File: config.mk
export PLATFORM = ihp-sg13g2
export DESIGN_NAME = pipelined_controller
export DESIGN_NICKNAME = d
export VERILOG_FILES = /design/src/rtl/pipelined_controller.sv
export SDC_FILE = /design/constraint.sdc
export NUM_CORES = 1
export LEC_CHECK = 0
export ABC_AREA = 0
export BUFFER_PORTS_ARGS = -buffer_cell sg13g2_buf_2
export CAP_MARGIN = 20
export CORE_MARGIN = 20
export CORE_UTILIZATION = 52
export DETAILED_ROUTE_END_ITERATION = 8
export PLACE_DENSITY = 0.81
export SETUP_SLACK_MARGIN = 0.15
export SLEW_MARGIN = 20
export SYNTH_ARGS = -nofsm -noshare
export SYNTH_HDL_FRONTEND = slang
export SYNTH_SLANG_ARGS = --single-unit
File: constraint.sdc
create_clock -name clk -period 1.56 [get_ports clk]
set_clock_uncertainty 0.1 [all_clocks]
set_input_delay 0.312 -clock clk [delete_from_list [all_inputs] [get_ports clk]]
set_output_delay 0.312 -clock clk [all_outputs]
set_load 0.03 [all_outputs]
File: src/rtl/pipelined_controller.sv
// rtl/pipelined_controller.sv - ID-stage decode/control with ID/EX register, hazard stall and MULT/DIV sequencer
//
// Purpose:
//   Decodes opcode/func into the datapath control bundle and registers it into
//   the ID/EX control register. Detects load-use hazards against its own
//   registered EX entry, sequences a multi-cycle MULT/DIV unit and inserts
//   bubbles on flush or stall.
//
// Optional feature macro: CTRL_MD_UNIT_EN
//   defined   : MULT/MULTU/DIV/DIVU/MFHI/MFLO decode, MULT/DIV busy FSM,
//               MULT/DIV hazard and ex_md_start exist.
//   undefined : those instructions decode as illegal NOPs; md_busy and
//               ex_md_start are tied 0.
//
// Ports:
//   clk, rst          clock, asynchronous active-high reset
//   id_valid          IF/ID holds a real instruction
//   opcode, func      instr[31:26], instr[5:0]
//   rs, rt, rd        register specifiers
//   flush             squash the ID instruction (taken branch/jump)
//   stall             combinational; hold PC and IF/ID
//   ex_*              registered ID/EX control bundle
//   ex_md_start       one-cycle start pulse to the MULT/DIV unit
//   ex_illegal        unrecognised opcode/func
//   md_busy           MULT/DIV sequencer is BUSY

module pipelined_controller #(
  parameter int REGW   = 5,
  parameter int ALUOPW = 4,
  parameter int MD_LAT = 32
) (
  input  logic              clk,
  input  logic              rst,
  input  logic              id_valid,
  input  logic [5:0]        opcode,
  input  logic [5:0]        func,
  input  logic [REGW-1:0]   rs,
  input  logic [REGW-1:0]   rt,
  input  logic [REGW-1:0]   rd,
  input  logic              flush,
  output logic              stall,
  output logic              ex_valid,
  output logic [ALUOPW-1:0] ex_aluop,
  output logic              ex_alusrc,
  output logic              ex_regdst,
  output logic              ex_regwrite,
  output logic              ex_writemem,
  output logic              ex_readmem,
  output logic              ex_memtoreg,
  output logic              ex_pc_jump,
  output logic [1:0]        ex_shift,
  output logic [REGW-1:0]   ex_dst,
  output logic              ex_md_start,
  output logic              ex_illegal,
  output logic              md_busy
);

  // ALU operation codes shared with the execute stage
  localparam logic [ALUOPW-1:0] ALU_NOP  = ALUOPW'(0);
  localparam logic [ALUOPW-1:0] ALU_ADD  = ALUOPW'(1);
  localparam logic [ALUOPW-1:0] ALU_ADDU = ALUOPW'(2);
  localparam logic [ALUOPW-1:0] ALU_SUB  = ALUOPW'(3);
  localparam logic [ALUOPW-1:0] ALU_SUBU = ALUOPW'(4);
  localparam logic [ALUOPW-1:0] ALU_AND  = ALUOPW'(5);
  localparam logic [ALUOPW-1:0] ALU_OR   = ALUOPW'(6);
  localparam logic [ALUOPW-1:0] ALU_NOR  = ALUOPW'(7);
  localparam logic [ALUOPW-1:0] ALU_SLL  = ALUOPW'(8);
  localparam logic [ALUOPW-1:0] ALU_SRL  = ALUOPW'(9);
  localparam logic [ALUOPW-1:0] ALU_SRA  = ALUOPW'(10);
  localparam logic [ALUOPW-1:0] ALU_SLT  = ALUOPW'(11);

  // Opcodes
  localparam logic [5:0] OP_RTYPE = 6'h00;
  localparam logic [5:0] OP_J     = 6'h02;
  localparam logic [5:0] OP_JAL   = 6'h03;
  localparam logic [5:0] OP_BEQ   = 6'h04;
  localparam logic [5:0] OP_BNE   = 6'h05;
  localparam logic [5:0] OP_ADDI  = 6'h08;
  localparam logic [5:0] OP_ADDIU = 6'h09;
  localparam logic [5:0] OP_SLTI  = 6'h0A;
  localparam logic [5:0] OP_SLTIU = 6'h0B;
  localparam logic [5:0] OP_ANDI  = 6'h0C;
  localparam logic [5:0] OP_ORI   = 6'h0D;
  localparam logic [5:0] OP_LUI   = 6'h0F;
  localparam logic [5:0] OP_LW    = 6'h23;
  localparam logic [5:0] OP_LBU   = 6'h24;
  localparam logic [5:0] OP_LHU   = 6'h25;
  localparam logic [5:0] OP_SB    = 6'h28;
  localparam logic [5:0] OP_SH    = 6'h29;
  localparam logic [5:0] OP_SW    = 6'h2B;

  // R-type function codes
  localparam logic [5:0] F_SLL   = 6'h00;
  localparam logic [5:0] F_SRL   = 6'h02;
  localparam logic [5:0] F_SRA   = 6'h03;
  localparam logic [5:0] F_JR    = 6'h08;
  localparam logic [5:0] F_ADD   = 6'h20;
  localparam logic [5:0] F_ADDU  = 6'h21;
  localparam logic [5:0] F_SUB   = 6'h22;
  localparam logic [5:0] F_SUBU  = 6'h23;
  localparam logic [5:0] F_AND   = 6'h24;
  localparam logic [5:0] F_OR    = 6'h25;
  localparam logic [5:0] F_NOR   = 6'h27;
  localparam logic [5:0] F_SLT   = 6'h2A;
`ifdef CTRL_MD_UNIT_EN
  localparam logic [5:0] F_MFHI  = 6'h10;
  localparam logic [5:0] F_MFLO  = 6'h12;
  localparam logic [5:0] F_MULT  = 6'h18;
  localparam logic [5:0] F_MULTU = 6'h19;
  localparam logic [5:0] F_DIV   = 6'h1A;
  localparam logic [5:0] F_DIVU  = 6'h1B;
`endif

  // ---------------------------------------------------------------------------
  // Decode
  // ---------------------------------------------------------------------------
  logic [ALUOPW-1:0] dec_aluop;
  logic              dec_alusrc, dec_regdst, dec_regwrite, dec_writemem;
  logic              dec_readmem, dec_memtoreg, dec_pc_jump, dec_illegal;
  logic [1:0]        dec_shift;
  logic [REGW-1:0]   dec_dst;
  logic              dec_rt_src;  // rt is read as a source operand
  logic              dec_md_op;   // MULT/MULTU/DIV/DIVU
  logic              dec_md_dep;  // instruction must wait for an idle MULT/DIV unit

  always_comb begin
    dec_aluop    = ALU_NOP;
    dec_alusrc   = 1'b0;
    dec_regdst   = 1'b0;
    dec_regwrite = 1'b0;
    dec_writemem = 1'b0;
    dec_readmem  = 1'b0;
    dec_memtoreg = 1'b0;
    dec_pc_jump  = 1'b0;
    dec_shift    = 2'd0;
    dec_dst      = '0;
    dec_illegal  = 1'b0;
    dec_rt_src   = 1'b0;
    dec_md_op    = 1'b0;
    dec_md_dep   = 1'b0;
    case (opcode)
      OP_RTYPE: begin
        dec_regdst   = 1'b1;
        dec_regwrite = 1'b1;
        dec_dst      = rd;
        dec_rt_src   = 1'b1;
        case (func)
          F_ADD:  dec_aluop = ALU_ADD;
          F_ADDU: dec_aluop = ALU_ADDU;
          F_SUB:  dec_aluop = ALU_SUB;
          F_SUBU: dec_aluop = ALU_SUBU;
          F_AND:  dec_aluop = ALU_AND;
          F_OR:   dec_aluop = ALU_OR;
          F_NOR:  dec_aluop = ALU_NOR;
          F_SLT:  dec_aluop = ALU_SLT;
          F_SLL:  begin dec_aluop = ALU_SLL; dec_shift = 2'd1; end
          F_SRL:  begin dec_aluop = ALU_SRL; dec_shift = 2'd1; end
          F_SRA:  begin dec_aluop = ALU_SRA; dec_shift = 2'd1; end
          F_JR:   begin dec_pc_jump = 1'b1; dec_regwrite = 1'b0; end
`ifdef CTRL_MD_UNIT_EN
          F_MFHI, F_MFLO: dec_md_dep = 1'b1;
          F_MULT, F_MULTU, F_DIV, F_DIVU: begin
            dec_regwrite = 1'b0;
            dec_md_op    = 1'b1;
            dec_md_dep   = 1'b1;
          end
`endif
          default: begin
            dec_regdst   = 1'b0;
            dec_regwrite = 1'b0;
            dec_dst      = '0;
            dec_rt_src   = 1'b0;
            dec_illegal  = 1'b1;
          end
        endcase
      end
      OP_ADDI, OP_ADDIU: begin
        dec_aluop = ALU_ADD; dec_alusrc = 1'b1; dec_regwrite = 1'b1; dec_dst = rt;
      end
      OP_LW, OP_LBU, OP_LHU: begin
        dec_aluop = ALU_ADD; dec_alusrc = 1'b1; dec_regwrite = 1'b1; dec_dst = rt;
        dec_readmem = 1'b1; dec_memtoreg = 1'b1;
      end
      OP_ANDI: begin
        dec_aluop = ALU_AND; dec_alusrc = 1'b1; dec_regwrite = 1'b1; dec_dst = rt;
      end
      OP_ORI: begin
        dec_aluop = ALU_OR; dec_alusrc = 1'b1; dec_regwrite = 1'b1; dec_dst = rt;
      end
      OP_SLTI, OP_SLTIU: begin
        dec_aluop = ALU_SLT; dec_alusrc = 1'b1; dec_regwrite = 1'b1; dec_dst = rt;
      end
      OP_LUI: begin
        dec_aluop = ALU_ADD; dec_alusrc = 1'b1; dec_regwrite = 1'b1; dec_dst = rt;
        dec_shift = 2'd2;
      end
      OP_SB, OP_SH, OP_SW: begin
        dec_aluop = ALU_ADD; dec_alusrc = 1'b1; dec_writemem = 1'b1; dec_dst = rt;
        dec_rt_src = 1'b1;
      end
      OP_BEQ, OP_BNE: dec_rt_src = 1'b1;
      OP_J:   dec_pc_jump = 1'b1;
      OP_JAL: begin
        dec_pc_jump = 1'b1; dec_regwrite = 1'b1; dec_dst = REGW'(31);
      end
      default: dec_illegal = 1'b1;
    endcase
  end

  // ---------------------------------------------------------------------------
  // Hazards and stall
  // ---------------------------------------------------------------------------
  logic ex_valid_q, ex_readmem_q;
  logic [REGW-1:0] ex_dst_q;
  logic lu_haz, md_haz, issue;

  assign lu_haz = ex_valid_q & ex_readmem_q & (ex_dst_q != '0) &
                  ((ex_dst_q == rs) | (dec_rt_src & (ex_dst_q == rt)));

`ifdef CTRL_MD_UNIT_EN
  assign md_haz = md_busy & dec_md_dep;
`else
  assign md_haz = 1'b0;
`endif

  // flush wins over stall: a squashed instruction never holds the front end
  assign stall = id_valid & ~flush & (lu_haz | md_haz);
  assign issue = id_valid & ~flush & ~stall;

  // ---------------------------------------------------------------------------
  // ID/EX control register
  // ---------------------------------------------------------------------------
  logic [ALUOPW-1:0] ex_aluop_q, ex_aluop_d;
  logic              ex_valid_d, ex_readmem_d;
  logic              ex_alusrc_q, ex_alusrc_d, ex_regdst_q, ex_regdst_d;
  logic              ex_regwrite_q, ex_regwrite_d, ex_writemem_q, ex_writemem_d;
  logic              ex_memtoreg_q, ex_memtoreg_d, ex_pc_jump_q, ex_pc_jump_d;
  logic              ex_illegal_q, ex_illegal_d;
  logic [1:0]        ex_shift_q, ex_shift_d;
  logic [REGW-1:0]   ex_dst_d;

  always_comb begin
    ex_valid_d    = issue;
    ex_aluop_d    = issue ? dec_aluop : ALU_NOP;
    ex_alusrc_d   = issue & dec_alusrc;
    ex_regdst_d   = issue & dec_regdst;
    ex_regwrite_d = issue & dec_regwrite;
    ex_writemem_d = issue & dec_writemem;
    ex_readmem_d  = issue & dec_readmem;
    ex_memtoreg_d = issue & dec_memtoreg;
    ex_pc_jump_d  = issue & dec_pc_jump;
    ex_illegal_d  = issue & dec_illegal;
    ex_shift_d    = issue ? dec_shift : 2'd0;
    ex_dst_d      = issue ? dec_dst : '0;
  end

  always_ff @(posedge clk or posedge rst) begin
    if (rst) begin
      ex_valid_q    <= 1'b0;
      ex_aluop_q    <= '0;
      ex_alusrc_q   <= 1'b0;
      ex_regdst_q   <= 1'b0;
      ex_regwrite_q <= 1'b0;
      ex_writemem_q <= 1'b0;
      ex_readmem_q  <= 1'b0;
      ex_memtoreg_q <= 1'b0;
      ex_pc_jump_q  <= 1'b0;
      ex_illegal_q  <= 1'b0;
      ex_shift_q    <= 2'd0;
      ex_dst_q      <= '0;
    end else begin
      ex_valid_q    <= ex_valid_d;
      ex_aluop_q    <= ex_aluop_d;
      ex_alusrc_q   <= ex_alusrc_d;
      ex_regdst_q   <= ex_regdst_d;
      ex_regwrite_q <= ex_regwrite_d;
      ex_writemem_q <= ex_writemem_d;
      ex_readmem_q  <= ex_readmem_d;
      ex_memtoreg_q <= ex_memtoreg_d;
      ex_pc_jump_q  <= ex_pc_jump_d;
      ex_illegal_q  <= ex_illegal_d;
      ex_shift_q    <= ex_shift_d;
      ex_dst_q      <= ex_dst_d;
    end
  end

  assign ex_valid    = ex_valid_q;
  assign ex_aluop    = ex_aluop_q;
  assign ex_alusrc   = ex_alusrc_q;
  assign ex_regdst   = ex_regdst_q;
  assign ex_regwrite = ex_regwrite_q;
  assign ex_writemem = ex_writemem_q;
  assign ex_readmem  = ex_readmem_q;
  assign ex_memtoreg = ex_memtoreg_q;
  assign ex_pc_jump  = ex_pc_jump_q;
  assign ex_illegal  = ex_illegal_q;
  assign ex_shift    = ex_shift_q;
  assign ex_dst      = ex_dst_q;

  // ---------------------------------------------------------------------------
  // MULT/DIV sequencer
  // ---------------------------------------------------------------------------
`ifdef CTRL_MD_UNIT_EN
  localparam int CNTW = $clog2(MD_LAT + 1);

  typedef enum logic {MD_IDLE, MD_BUSY} md_state_e;

  md_state_e       md_state_q, md_state_d;
  logic [CNTW-1:0] md_cnt_q, md_cnt_d;
  logic            ex_md_start_q, ex_md_start_d;
  logic            md_accept;

  assign md_accept     = issue & dec_md_op & (md_state_q == MD_IDLE);
  assign ex_md_start_d = md_accept;

  always_ff @(posedge clk or posedge rst) begin
    if (rst) begin
      md_state_q    <= MD_IDLE;
      md_cnt_q      <= '0;
      ex_md_start_q <= 1'b0;
    end else begin
      md_state_q    <= md_state_d;
      md_cnt_q      <= md_cnt_d;
      ex_md_start_q <= ex_md_start_d;
    end
  end

  // The accept cycle itself counts toward occupancy, so BUSY lasts MD_LAT-1
  // cycles: cnt runs MD_LAT-1 down to 1 while BUSY and IDLE is re-entered as
  // cnt reaches 0. With MD_LAT=1 BUSY is never entered.
  always_comb begin
    md_state_d = md_state_q;
    md_cnt_d   = md_cnt_q;
    case (md_state_q)
      MD_IDLE: begin
        if (md_accept && (MD_LAT > 1)) begin
          md_state_d = MD_BUSY;
          md_cnt_d   = CNTW'(MD_LAT - 1);
        end
      end
      MD_BUSY: begin
        md_cnt_d = (md_cnt_q == '0) ? '0 : md_cnt_q - CNTW'(1);
        if (md_cnt_q <= CNTW'(1)) md_state_d = MD_IDLE;
      end
      default: md_state_d = MD_IDLE;
    endcase
  end

  always_comb begin
    md_busy     = (md_state_q == MD_BUSY);
    ex_md_start = ex_md_start_q;
  end
`else
  assign md_busy     = 1'b0;
  assign ex_md_start = 1'b0;
`endif

endmodule

**Word level (Yosys, flattened, before mapping)**

Index checks and enable logic that the tools add are counted.

- Register bits after elaboration: 19
- Bits of input ports: 31
- Output and inout bits: 23
- Word-level logic and storage cells: 94

- Equal/unequal tests: 30
- Mux-type cells: 21
- Bitwise logic cells: 17
- Reductions and logical operators: 15

Operators with widths:

| cell | number |
|---|---|
| equality test 6 bit, second input constant | 14 |
| equality test 6 x 4 -> 1 bit, second input constant | 8 |
| case mux 4 bit (11 select lines) | 1 |
| equality test 6 x 2 -> 1 bit, second input constant | 4 |
| OR reduction 11 bit | 2 |
| case mux 4 bit (5 select lines) | 1 |
| OR reduction 17 bit | 1 |
| case mux 5 bit (3 select lines) | 1 |
| AND 1 bit | 14 |
| OR reduction 13 bit | 1 |
| equality test 6 x 3 -> 1 bit, second input constant | 2 |
| logical NOT 6 bit | 2 |
| OR reduction 12 bit | 1 |
| equality test 5 bit | 2 |
| two-way mux 5 bit | 2 |
| two-way mux 1 bit | 9 |
| OR reduction 3 bit | 3 |
| OR reduction 9 bit | 1 |
| case mux 1 bit (2 select lines) | 4 |
| nonzero test 5 bit | 1 |
| OR reduction 5 bit | 1 |
| two-way mux 4 bit | 1 |
| case mux 2 bit (2 select lines) | 1 |
| OR reduction 2 bit | 2 |
| 3 further kinds | 4 |

**Longest topological paths before layout**

Gate-level depths: netlist of run 1.

- Depth in word-level cells: 11
- Mapped depth: 7
- Gate-level depth less buffers: 5

**Least setup slack after synthesis of run 1**

OpenSTA, ideal clock, no wires.

- Path kind: input port to output port
- From: input port func[0]
- To: output port stall
- Arrival: 1,092 ps
- Data required time: 1,148 ps
- Slack: 56 ps
- Stages on the path: 6
- Buffers on the path: 1
- Cell sequence: buf_8 -> nor4_1 -> a21oi_2 -> a21o_2 -> a21oi_2 -> or2_2

- Cells in the longest elaborated chain, start to end: 8
- Elaborated cells on any way between the ends: 19
- Those cells by class: 11 x eq/ne; 2 x mux; 4 x bitwise; 2 x reduce/logical

Ends and longest elaborated chain:

| element | RTL line | RTL |
|---|---|---|
| start: declaration | 36 | `input logic [5:0] func,` |
| equality test 6 x 4 -> 1 bit, or another cell as far along | 147 | `case (func)` |
| OR reduction 12 bit (no line) (*) | n/a |  |
| two-way mux 1 bit (*) | 147 |  |
| case mux 1 bit (2 select lines) (*) | 141 | `case (opcode)` |
| AND 1 bit (*) | 218 | `((ex_dst_q == rs) \| (dec_rt_src & (ex_dst_q == rt)));` |
| OR 1 bit (*) | 218 |  |
| AND 1 bit (*) | 217 | `assign lu_haz = ex_valid_q & ex_readmem_q & (ex_dst_q != '0) &` |
| AND 1 bit (*) | 227 | `assign stall = id_valid & ~flush & (lu_haz \| md_haz);` |
| end: declaration | 41 | `output logic stall,` |

Mark *: on every way between the ends. The rest lies on a longest branch, timed or not.

**Worst setup path in the final report of run 1**

- From: register ex_dst_q[3] (netlist: ex_dst[3])
- To: output port stall

- Cells in the longest elaborated chain, start to end: 5
- Elaborated cells on any way between the ends: 8
- Those cells by class: 2 x eq/ne; 5 x bitwise; 1 x reduce/logical

Ends and longest elaborated chain:

| element | RTL line | RTL |
|---|---|---|
| start: declaration | 214 | `logic [REGW-1:0] ex_dst_q;` |
| start signal: assignment | 283 | `ex_dst_q <= ex_dst_d;` |
| equality test 5 bit | 218 |  |
| AND 1 bit | 218 |  |
| OR 1 bit | 218 |  |
| AND 1 bit (*) | 217 |  |
| AND 1 bit (*) | 227 |  |

Marked as above.

==> impl_results.md, run 1 <==
- Outcome: complete, no violations
- Clk buf depth: 2
- Htree depth: 2
- Max incr delay on CP: 0.21 ns
- Internal power: 0.000881 W
- Core Rows: 18
- Sw Ratio: 19.3%
- Cell count after synthesis: 187
- Inserted Diodes: 0
- Endpoints failing hold: 0
- Vias in the first global route: 1596
- WP buf/inv: 1
- Antenna-violating nets left: 0
- First-pass GRT wire length: 10.1 mm
- Inserted Clock Buffers: 5
- Lkg Pwr: 95.3 nW
- Metal4 Usage GRT: 0.275%
- Maxcap violations: 0
- Cts hold-fix bufs: 0
- Final setup fails: 0
- Share of cells above drive strength 1: 33.1%
- TritonCTS Sinks: 19
- Total Power: 0.00109 W
- Grt ovf: 0
- Top-area cell type share of the netlist area: 35.4%
- RSZ-0062 raised after global routing: yes
- Taps Inserted: 0
- Skew-Pair Late Insertion Delay: 0.18 ns
- Area of the core: 4800 sq um
- Hold/Removal Path Class: primary input to flip-flop
- GR Metal3 Demand/Resource: 10.1%
- CTS root buf: buf_4
- Crit path max fanout: 4
- Synth top cells by count: 19 x dfrbpq_1, 17 x nand2_1, 16 x o21ai_1
- Cell Chain, Critical Path: xor2_1 > nor3_2 > nand4_1 > a21oi_2 > or2_2 > buf_8
- DR WL/cell: 24.1 um
- Clock slew at reported path FFs: 0.04 ns
- Finished Cell Area: 3710 sq um
- Die H: 111 um
- Main synth FF type: dfrbpq_1
- Die ar.: 12300 sq um
- Synthesized cell area: 2630 sq um
- Crit end category: output pin
- Final Max Tran Viols: 0
- Final WS setup: 0.0472 ns
- #FFs+latches synth: 19
- GR peak layer: Metal2
- I/O pins: 54
- GRT Total Usage: 7.40%
- Number of fill cells: 209
- DR vias: 1728
- Startpoint Class: flip-flop
- Clock Power Share: 20.0%
- Crit Path Class: flip-flop to output pin
- Number of iterations in the first detailed-routing pass: 4
- Dpl cell area: 3180 sq um
- Final wirelength: 7.00 mm
- 1st-iter DRT viols: 125
- Max-fanout violation count: 0
- Tmin final: 1.51 ns
- Slowest CP cell: dfrbpq_2
- F_max: 0.661 GHz
- Sequential power share: 61.5%
- Synth area leaders: dfrbpq_1 35%, o21ai_1 5.5%, nand2_1 4.7%
- Largest net degree at the start of global routing: 9
- CP top delay family: simple AND/OR/NAND/NOR gates
- Mean Syn Cell Area: 14.1 sq um
- Register area share after synthesis: 35.4%
- Slew margin rel.: 90.8%
- Area Overhead vs Synth: 41.0%
- CTS tree: done
- Nets: 322
- Worst IR drop on VDD: 5360 uV
- IO buf count: 51
- Post-Place Setup Slack: 0.0383 ns
- Starting Density: 54.8%
- Ys Warns: 1
- Fin Setup TNS: 0 ns
- Comb pwr share: 18.5%
- Most frequent cell after synthesis: dfrbpq_1
- Die width: 111 um
- Final Cycle Share: 97.0%
- WHS: 0.226 ns
- CP arrival: 1.10 ns
- Post-synthesis cell type count: 34
- DP Wirelength: 5.00 mm
- Drt drc: 0
- Placer Congestion: 0.524
- Net Switching: 0.000211 W
- Vias/cell: 5.96
- Pwr dens: 295 nW/um^2
- Worst slew pin tran: 0.232 ns
- Post-synth top area cell: dfrbpq_1
- Grt Metal2 use: 20.7%
- Antenna violations before repair: 0
- Worst endpoint required time: 1.15 ns
==> flip-flops by register name (all words and copies together), names as in the netlist <==
register	cells
ex_writemem	1
ex_pc_jump	1
ex_shift	2
ex_aluop	4
ex_dst	5
ex_illegal	1
ex_regwrite	1
ex_memtoreg	1
ex_regdst	1
ex_valid	1
ex_alusrc	1
==> cells by family after synthesis <==
group | Yosys count | synth area share, %
flip-flops | 19 | 35.4
other | 1 | 0.276
buffers and inverters | 21 | 7.80
AND/OR/NAND/NOR | 87 | 30.8
XOR/XNOR | 10 | 5.52
AO/OA/AOI/OAI | 48 | 19.5
multiplexers | 1 | 0.759
==> per-stage QoR <==
stage	instances	utilization, %
2_1_floorplan	188	-
3_3_place_gp	257	66.1
3_5_place_dp	257	66.1
4_1_cts	282	73.1
5_1_grt	290	77.2
6_report	290	77.2
==> final cells by class <==
| type | instances | area (sq um) | share of cell area (%) |
|---|---|---|---|
| Multi-Input combinational cell | 146 | 1600 | 43.1 |
| Clock buffer | 5 | 72.6 | 1.96 |
| Inverter | 9 | 50.8 | 1.37 |
| Clock inverter | 1 | 5.44 | 0.147 |
| Sequential cell | 19 | 940 | 25.4 |
| Timing Repair Buffer | 108 | 1030 | 27.7 |
| Tie cell | 2 | 14.5 | 0.392 |
==> power groups by stage <==
stage | Sequential (W) | Clock (W) | Combinational [W]
global route | 0.000671 | 0.000248 | 0.000216
CTS | 0.000672 | 0.000226 | 0.000181
finish | 0.000672 | 0.000218 | 0.000202
global placement | 0.000678 | 0 | 0.000162
floorplan | 0.000685 | 0 | 0.0000925
detailed placement | 0.000678 | 0 | 0.000165
==> path summary, 6_finish.rpt <==
path | cells after the start | from | slack (ns) | endpoint
max | 6 | ex_dst[3] | 0.05 | stall
min | 3 | rt[2] | 0.23 | ex_dst[2]
max reg2reg | 11 | ex_dst[3] | 0.08 | ex_regdst
min reg2reg | 6 | ex_valid | 0.50 | ex_valid
max in group asynchronous | 3 | rst | 0.76 | ex_aluop[2]
min in group asynchronous | 2 | rst | 0.33 | ex_memtoreg
==> per-layer routing <==
layer   wire, um  vias to the layer above  part of all wire (%)
Metal1         -                      880                     -
Metal2      3920                      795                    56
Metal3      2760                       53                    39
Metal4       330                        0                   4.7
Metal5         0                        -                     0
==> worst reg2reg max path, stage by stage, from the launching register on <==
cell,delay [ns]
dfrbpq_2,0.21
buf_1,0.08
nor4_2,0.12
a21oi_2,0.10
buf_1,0.09
buf_1,0.07
buf_1,0.07
buf_2,0.08
inv_2,0.03
o21ai_1,0.11
buf_2,0.15
nor3_1,0.13
==> what timing repair did <==
item,in CTS,in global routing
resized for setup,18,22
pin swaps,10,19
endpoints found under the setup margin,1,17
setup buffers,19,8
==> cells in the final DEF, fill, tap and decap left out, types with 3 or more instances in the layout <==
cell type  synthesis  final
a21o_1             3      3
a21oi_1           13     10
a21oi_2            2      5
a221oi_1           7      7
a22oi_1            6      6
and2_1             6      6
buf_1              6     50
buf_2              2     49
buf_4              0      9
buf_8              4      3
dfrbpq_1          19     14
dfrbpq_2           0      5
inv_1              9      9
nand2_1           17     17
nand2b_1           6      6
nand3_1            8      8
nor2_1            10      8
nor2b_1            5      5
nor3_1            13      4
nor3_2             1     10
nor4_2             2      4
o21ai_1           16     16
or2_1              5      5
xor2_1             8      8
(Power assumes the default switching activity.)
==> run 2: changes to the inputs <==
--- a/config.mk
+++ b/config.mk
@@ -11,4 +11,5 @@
 export CORE_MARGIN = 20
 export CORE_UTILIZATION = 52
+export CTS_CLUSTER_SIZE = 4
 export DETAILED_ROUTE_END_ITERATION = 8
 export PLACE_DENSITY = 0.81
==> constraint.sdc (replaced) <==
create_clock -name clk -period 1.56 [get_ports clk]
set_clock_uncertainty 0.1 [all_clocks]
set_input_delay 0.078 -clock clk [delete_from_list [all_inputs] [get_ports clk]]
set_output_delay 0.078 -clock clk [all_outputs]
set_load 0.03 [all_outputs]
==> run 2 against run 1 <==
  * Sequential share of layout area up 3.3 points
  * Clock power about the same
  * Worst setup slack better by 0.15 ns
  * Combinational power down 17%
  * Maximum frequency up 11%
  * Sequential power about the same
  * Final cell count down 12%
  * Cell area down 12%
  * Utilization down 9.5 points
  * Sequential cell count unchanged
  * Register-to-register slack better by 0.16 ns
  * Non-clock buffer count down 34
  * Critical path type unchanged
==> impl_results.md, run 2 (synthesis results as in run 1) <==
- Metal3 WL: 2.42 mm (was 2.76 mm)
- Lkg Pwr: 114 nW (was 95.3 nW)
- WL Metal4: 284 um (was 330 um)
- I/O pins: 54 (unchanged)
- CP arrival: 1.18 ns (was 1.10 ns)
- Fin Setup TNS: 0 ns (unchanged)
- DR vias: 1537 (was 1728)
- Worst R2R Start: ex_dst[0] (was ex_dst[3])
- R2R Setup Slk: 0.24 ns (was 0.08 ns)
- Worst setup startpoint: ex_dst[0] (was ex_dst[3])
- Endpoints failing hold: 0 (unchanged)
- Dpl cell area: 3070 sq um (was 3180 sq um)
- Commonest non-fill, non-tap cell in the layout: buf_2 (was buf_1)
- Outcome: complete, no violations (unchanged)
- Worst R2R End: ex_writemem (was ex_regdst)
- DP Wirelength: 4.76 mm (was 5.00 mm)
- Die width: 111 um (unchanged)
- Crit Path Class: flip-flop to output pin (unchanged)
- Inserted Diodes: 0 (unchanged)
- Antenna-violating nets left: 0 (unchanged)
- Share of cells above drive strength 1: 27.7% (was 33.1%)
- Drt drc: 0 (unchanged)
- Number of iterations in the first detailed-routing pass: 4 (unchanged)
- Area Overhead vs Synth: 23.7% (was 41.0%)
- 1st-iter DRT viols: 137 (was 125)
- Inserted Clock Buffers: 5 (unchanged)
- Number of fill cells: 248 (was 209)
- Core Rows: 18 (unchanged)
- Vias in the first global route: 1528 (was 1596)
- GRT Total Usage: 6.67% (was 7.40%)
- Slew margin rel.: 90.7% (was 90.8%)
- Worst Setup EP: stall (unchanged)
- Multi-input gate area: 1500 sq um (was 1600 sq um)
- Starting Density: 54.8% (unchanged)
- Maxcap violations: 0 (unchanged)
- Die H: 111 um (unchanged)
- Grt ovf: 0 (unchanged)
- Largest register FFs: 5 (unchanged)
- Placer Congestion: 0.513 (was 0.524)
- Register area: 933 sq um (was 940 sq um)
- Startpoint Class: flip-flop (unchanged)
- Htree depth: 2 (unchanged)
- Taps Inserted: 0 (unchanged)
- Area of the core: 4800 sq um (unchanged)
- Final Cycle Share: 87.2% (was 97.0%)
- RSZ-0062 raised after global routing: yes (unchanged)
- TritonCTS Sinks: 19 (unchanged)
- Nets: 288 (was 322)
- Clk buf depth: 2 (unchanged)
- First-pass GRT wire length: 9.24 mm (was 10.1 mm)
- CTS tree: done (unchanged)
- Commonest non-fill, non-tap cells in the layout: 51 x buf_2, 18 x dfrbpq_1, 18 x buf_1 (was 50 x buf_1, 49 x buf_2, 17 x nand2_1)
- Final wirelength: 5.85 mm (was 7.00 mm)
- Tmin final: 1.36 ns (was 1.51 ns)
- Antenna violations before repair: 0 (unchanged)
- F_max: 0.735 GHz (was 0.661 GHz)
- Largest net degree at the start of global routing: 9 (unchanged)
- Slowest CP cell: dfrbpq_1 (was dfrbpq_2)
- Cell Chain, Critical Path: xor2_1 > nor3_2 > nand4_1 > a21oi_2 > or2_2 > buf_2 (was xor2_1 > nor3_2 > nand4_1 > a21oi_2 > or2_2 > buf_8)
- Max incr delay on CP: 0.22 ns (was 0.21 ns)
- Finished Cell Area: 3250 sq um (was 3710 sq um)
- Hold/Removal Path Class: primary input to flip-flop (unchanged)
- DR WL/cell: 22.8 um (was 24.1 um)
- Worst slew pin tran: 0.233 ns (was 0.232 ns)
- Max-fanout violation count: 0 (unchanged)
- IO buf count: 51 (unchanged)
- Pwr dens: 326 nW/um^2 (was 295 nW/um^2)
- Final setup fails: 0 (unchanged)
- Crit end category: output pin (unchanged)
- Worst IR drop on VDD: 2950 uV (was 5360 uV)
- CTS root buf: buf_4 (unchanged)
- Die ar.: 12300 sq um (unchanged)
- Skew-Pair Late Insertion Delay: 0.18 ns (about the same)
- Final Max Tran Viols: 0 (unchanged)
- Worst endpoint required time: 1.38 ns (was 1.15 ns)
- FF-to-FF path depth: 7 (was 11)
- Clock slew at reported path FFs: 0.04 ns (about the same)
- Metal2 Wirelength: 3.14 mm (was 3.92 mm)
- Crit path max fanout: 5 (was 4)
- Vias/cell: 6.00 (was 5.96)
run 2: changes by cell type in the layout (fill, tap and decap cells not counted), sizes merged:
cell and change:
dlygate4sd3 +5, buf -39
run 2: timing repair:
action	in CTS	in global routing
hold endpoints to repair	5	0
hold buffers	5	0
endpoints found under the setup margin	0	3
setup buffers	0	1
gates resized for setup	0	4
run 2: where the power goes:
part / switching (W) / internal (W)
registers: 0.00000297 / 0.000668
logic: 0.0000947 / 0.0000723
clock network: 0.000101 / 0.000119
total: 0.000199 / 0.000859
run 2: final cells by class:
class                           count  share of cell area (%)
Multi-Input combinational cell    146                    46.2
Sequential cell                    19                    28.7
Timing Repair Buffer               74                    20.8
Clock buffer                        5                    2.23
Inverter                            9                    1.51
Tie cell                            2                   0.446
Clock inverter                      1                   0.167
run 2: worst min-delay path by stage:
stage               cells after the start     endpoint       from  slack, ns
floorplan                               2  ex_shift[1]  opcode[2]       0.07
global placement                        3    ex_dst[2]      rt[2]       0.18
detailed placement                      3    ex_dst[0]      rt[0]       0.18
CTS                                     3  ex_shift[1]  opcode[2]     0.0008
global route                            3  ex_shift[1]  opcode[2]       0.01
finish                                  3  ex_shift[1]  opcode[2]      0.008
run 2: layer usage:
layer / track usage, % / share of wire (%)
Metal2: 18.0 / 54
Metal3: 9.81 / 41
Metal4: 0 / 4.9
Metal5: 0 / 0
run 2: worst max-delay path, delay by kind of cell (launching register included):
kind                      cells  cell delay, ns
DFF                           1            0.22
AOI/OAI and AO/OA             1            0.14
buffers and inverters         1            0.11
xor gates and xnor gates      1            0.12
and+or+nand+nor               3            0.41
run 2: metrics by stage:
step                      hold WS, ns  std cells  setup slack (ns)  power [W]  util (%)
final                         0.00766        256             0.199    0.00106      67.7
after floorplan                0.0657        188             0.341   0.000777         -
after global placement          0.178        244             0.260   0.000832      63.9
after detailed placement        0.177        244             0.235   0.000834      63.9
after CTS                    0.000850        255             0.170    0.00106      67.2
after global routing           0.0114        256             0.124    0.00110      67.7
==> run 3: changes to the inputs <==
- CORE_UTILIZATION: 52 -> 47
- PLACE_DENSITY: 0.81 -> 0.77
- clock period: 1.56 -> 1.22 ns (I/O delays scaled with it)
==> run 3 against run 2 <==
  * The flow now finishes with violations (setup timing)
  * Hold slack better by 0.011 ns
  * Sequential cell count unchanged
  * Clock power up 37%
  * Sequential power up 28%
  * Largest power group unchanged
==> impl_results.md, run 3 (synthesis results as in run 1) <==
- Metal3 WL: 2.60 mm (was 2.42 mm)
- Share of cells above drive strength 1: 32.4% (was 27.7%)
- Max-fanout violation count: 0 (unchanged)
- DR vias: 1539 (was 1537)
- CTS root buf: buf_4 (unchanged)
- DR WL/cell: 22.7 um (was 22.8 um)
- Nets: 308 (was 288)
- Vias/cell: 5.54 (was 6.00)
- Final WS setup: -0.0194 ns (was 0.199 ns)
- RSZ-0062 raised after global routing: yes (unchanged)
- Crit path max fanout: 7 (was 5)
- Worst slew pin tran: 0.253 ns (was 0.233 ns)
- Clock slew at reported path FFs: 0.04 ns (about the same)
- Fin Setup TNS: -0.0240 ns (was 0 ns)
- Clk buf depth: 2 (unchanged)
- CTS tree: done (unchanged)
- TritonCTS Sinks: 19 (unchanged)
- GR peak layer: Metal2 (unchanged)
- Die ar.: 13200 sq um (was 12300 sq um)
- 1st-iter DRT viols: 73 (was 137)
- Violated checks: setup timing
- GRT Total Usage: 6.58% (was 6.67%)
- Endpoints failing hold: 0 (unchanged)
- Htree depth: 2 (unchanged)
- Inserted Clock Buffers: 5 (unchanged)
- Post-Place Setup Slack: 0.0182 ns (was 0.235 ns)
- First-pass GRT wire length: 9.53 mm (was 9.24 mm)
- CP arrival: 1.19 ns (was 1.18 ns)
- Metal2 Wirelength: 3.57 mm (was 3.14 mm)
- Commonest non-fill, non-tap cells in the layout: 53 x buf_2, 34 x buf_1, 17 x nand2_1 (was 51 x buf_2, 18 x dfrbpq_1, 18 x buf_1)
- Max incr delay on CP: 0.25 ns (was 0.22 ns)
- Lkg Pwr: 132 nW (was 114 nW)
- Taps Inserted: 0 (unchanged)
- Area Overhead vs Synth: 35.6% (was 23.7%)
- Largest register FFs: 5 (unchanged)
- Cell Chain, Critical Path: xor2_1 > nor3_2 > buf_1 > buf_1 > and4_1 > a221oi_1 (was xor2_1 > nor3_2 > nand4_1 > a21oi_2 > or2_2 > buf_2)
- Startpoint Class: flip-flop (unchanged)
- Core Rows: 19 (was 18)
- Hold/Removal Path Class: primary input to flip-flop (unchanged)
- Pwr dens: 390 nW/um^2 (was 326 nW/um^2)
- IO buf count: 51 (unchanged)
- Crit end category: flip-flop (was output pin)
- Die H: 115 um (was 111 um)
- Die width: 115 um (was 111 um)
- CP top delay family: simple AND/OR/NAND/NOR gates (unchanged)
- WL Metal4: 144 um (was 284 um)
- Metal4 Usage GRT: 0.187% (was 0%)
- Antenna-violating nets left: 0 (unchanged)
- Final wirelength: 6.32 mm (was 5.85 mm)
- Number of fill cells: 280 (was 248)
- Final Cycle Share: 102%
- Grt Metal2 use: 17.5% (was 18.0%)
- Most numerous cell on the critical path: buf_1
- Outcome: complete, but fails checks (was complete, no violations)
- Largest net degree at the start of global routing: 9 (unchanged)
- Slowest CP cell: and4_1 (was dfrbpq_1)
- Drt drc: 0 (unchanged)
- Antenna violations before repair: 0 (unchanged)
- Slew margin rel.: 89.9% (was 90.7%)
- Final Max Tran Viols: 0 (unchanged)
- Maxcap violations: 0 (unchanged)
- Area of the core: 5340 sq um (was 4800 sq um)
- F_max: 0.807 GHz
- Tmin final: 1.24 ns
- Worst endpoint required time: 1.17 ns (was 1.38 ns)
- Inserted Diodes: 0 (unchanged)
- Crit Path Class: flip-flop to flip-flop (was flip-flop to output pin)
- Worst IR drop on VDD: 2670 uV (was 2950 uV)
- Commonest non-fill, non-tap cell in the layout: buf_2 (unchanged)
- Placer Congestion: 0.510 (was 0.513)
- Grt ovf: 0 (unchanged)
- DP Wirelength: 4.98 mm (was 4.76 mm)
- WHS: 0.0190 ns (was 0.00766 ns)
- Skew-Pair Late Insertion Delay: 0.18 ns (about the same)
- WP buf/inv: 2 (was 1)
- Vias in the first global route: 1608 (was 1528)
- Starting Density: 49.2% (was 54.8%)
- GR Metal3 Demand/Resource: 9.64% (was 9.81%)
- Final setup fails: 2 (was 0)
- I/O pins: 54 (unchanged)
- Number of iterations in the first detailed-routing pass: 4 (unchanged)
run 3: area by class of cell:
class	count	area, sq um	area share (%)
multi-input cells	146	1570	44.0
flip-flops and latches	19	940	26.4
repair buffers	94	902	25.3
clock buffers	7	87.1	2.44
inverters	9	49.0	1.37
tie cells	2	14.5	0.407
clock inverters	1	5.44	0.153
run 3: routing by layer:
metal / part of all wire [%] / up-vias
Metal5: 0 / -
Metal4: 2.3 / 0
Metal3: 41 / 26
Metal2: 56 / 661
Metal1: - / 852
run 3: power breakdown:
group	internal (W)	switching (W)
Combinational	0.000101	0.000129
Sequential	0.000855	0.00000355
Clock	0.000171	0.000132
run 3: per-stage QoR:
step	power [W]	instance area (sq um)	std cells	util, %
final	0.00139	3570	278	66.7
after global routing	0.00144	3570	278	66.7
after CTS	0.00140	3430	270	64.2
after detailed placement	0.00108	3160	252	59.1
after global placement	0.00107	3160	252	59.1
after floorplan	0.00100	2690	188	-
run 3: worst paths after layout:
kind | startpoint | cells after the start | endpoint | slack, ns
min reg2reg | ex_valid | 4 | ex_regdst | 0.51
min in group asynchronous | rst | 2 | ex_illegal | 0.10
max | ex_dst[3] | 6 | ex_regwrite | -0.02
max in group asynchronous | rst | 3 | ex_pc_jump | 0.66
min | opcode[2] | 3 | ex_shift[1] | 0.02
max reg2reg | ex_dst[3] | 6 | ex_regwrite | -0.02
run 3: repair_timing:
item | CTS | global route
endpoints found under the setup margin | 19 | 20
setup buffers | 5 | 8
pin swaps | 9 | 12
gates resized for setup | 11 | 9
hold buffers | 5 | 0
cloned | 0 | 0
endpoints found under the hold margin | 5 | 0
run 3: worst register-to-register path, stage delays in order (launching register included):
cell	delay (ns)
dfrbpq_2	0.21
xor2_1	0.12
nor3_2	0.13
buf_1	0.09
buf_1	0.06
and4_1	0.25
a221oi_1	0.14
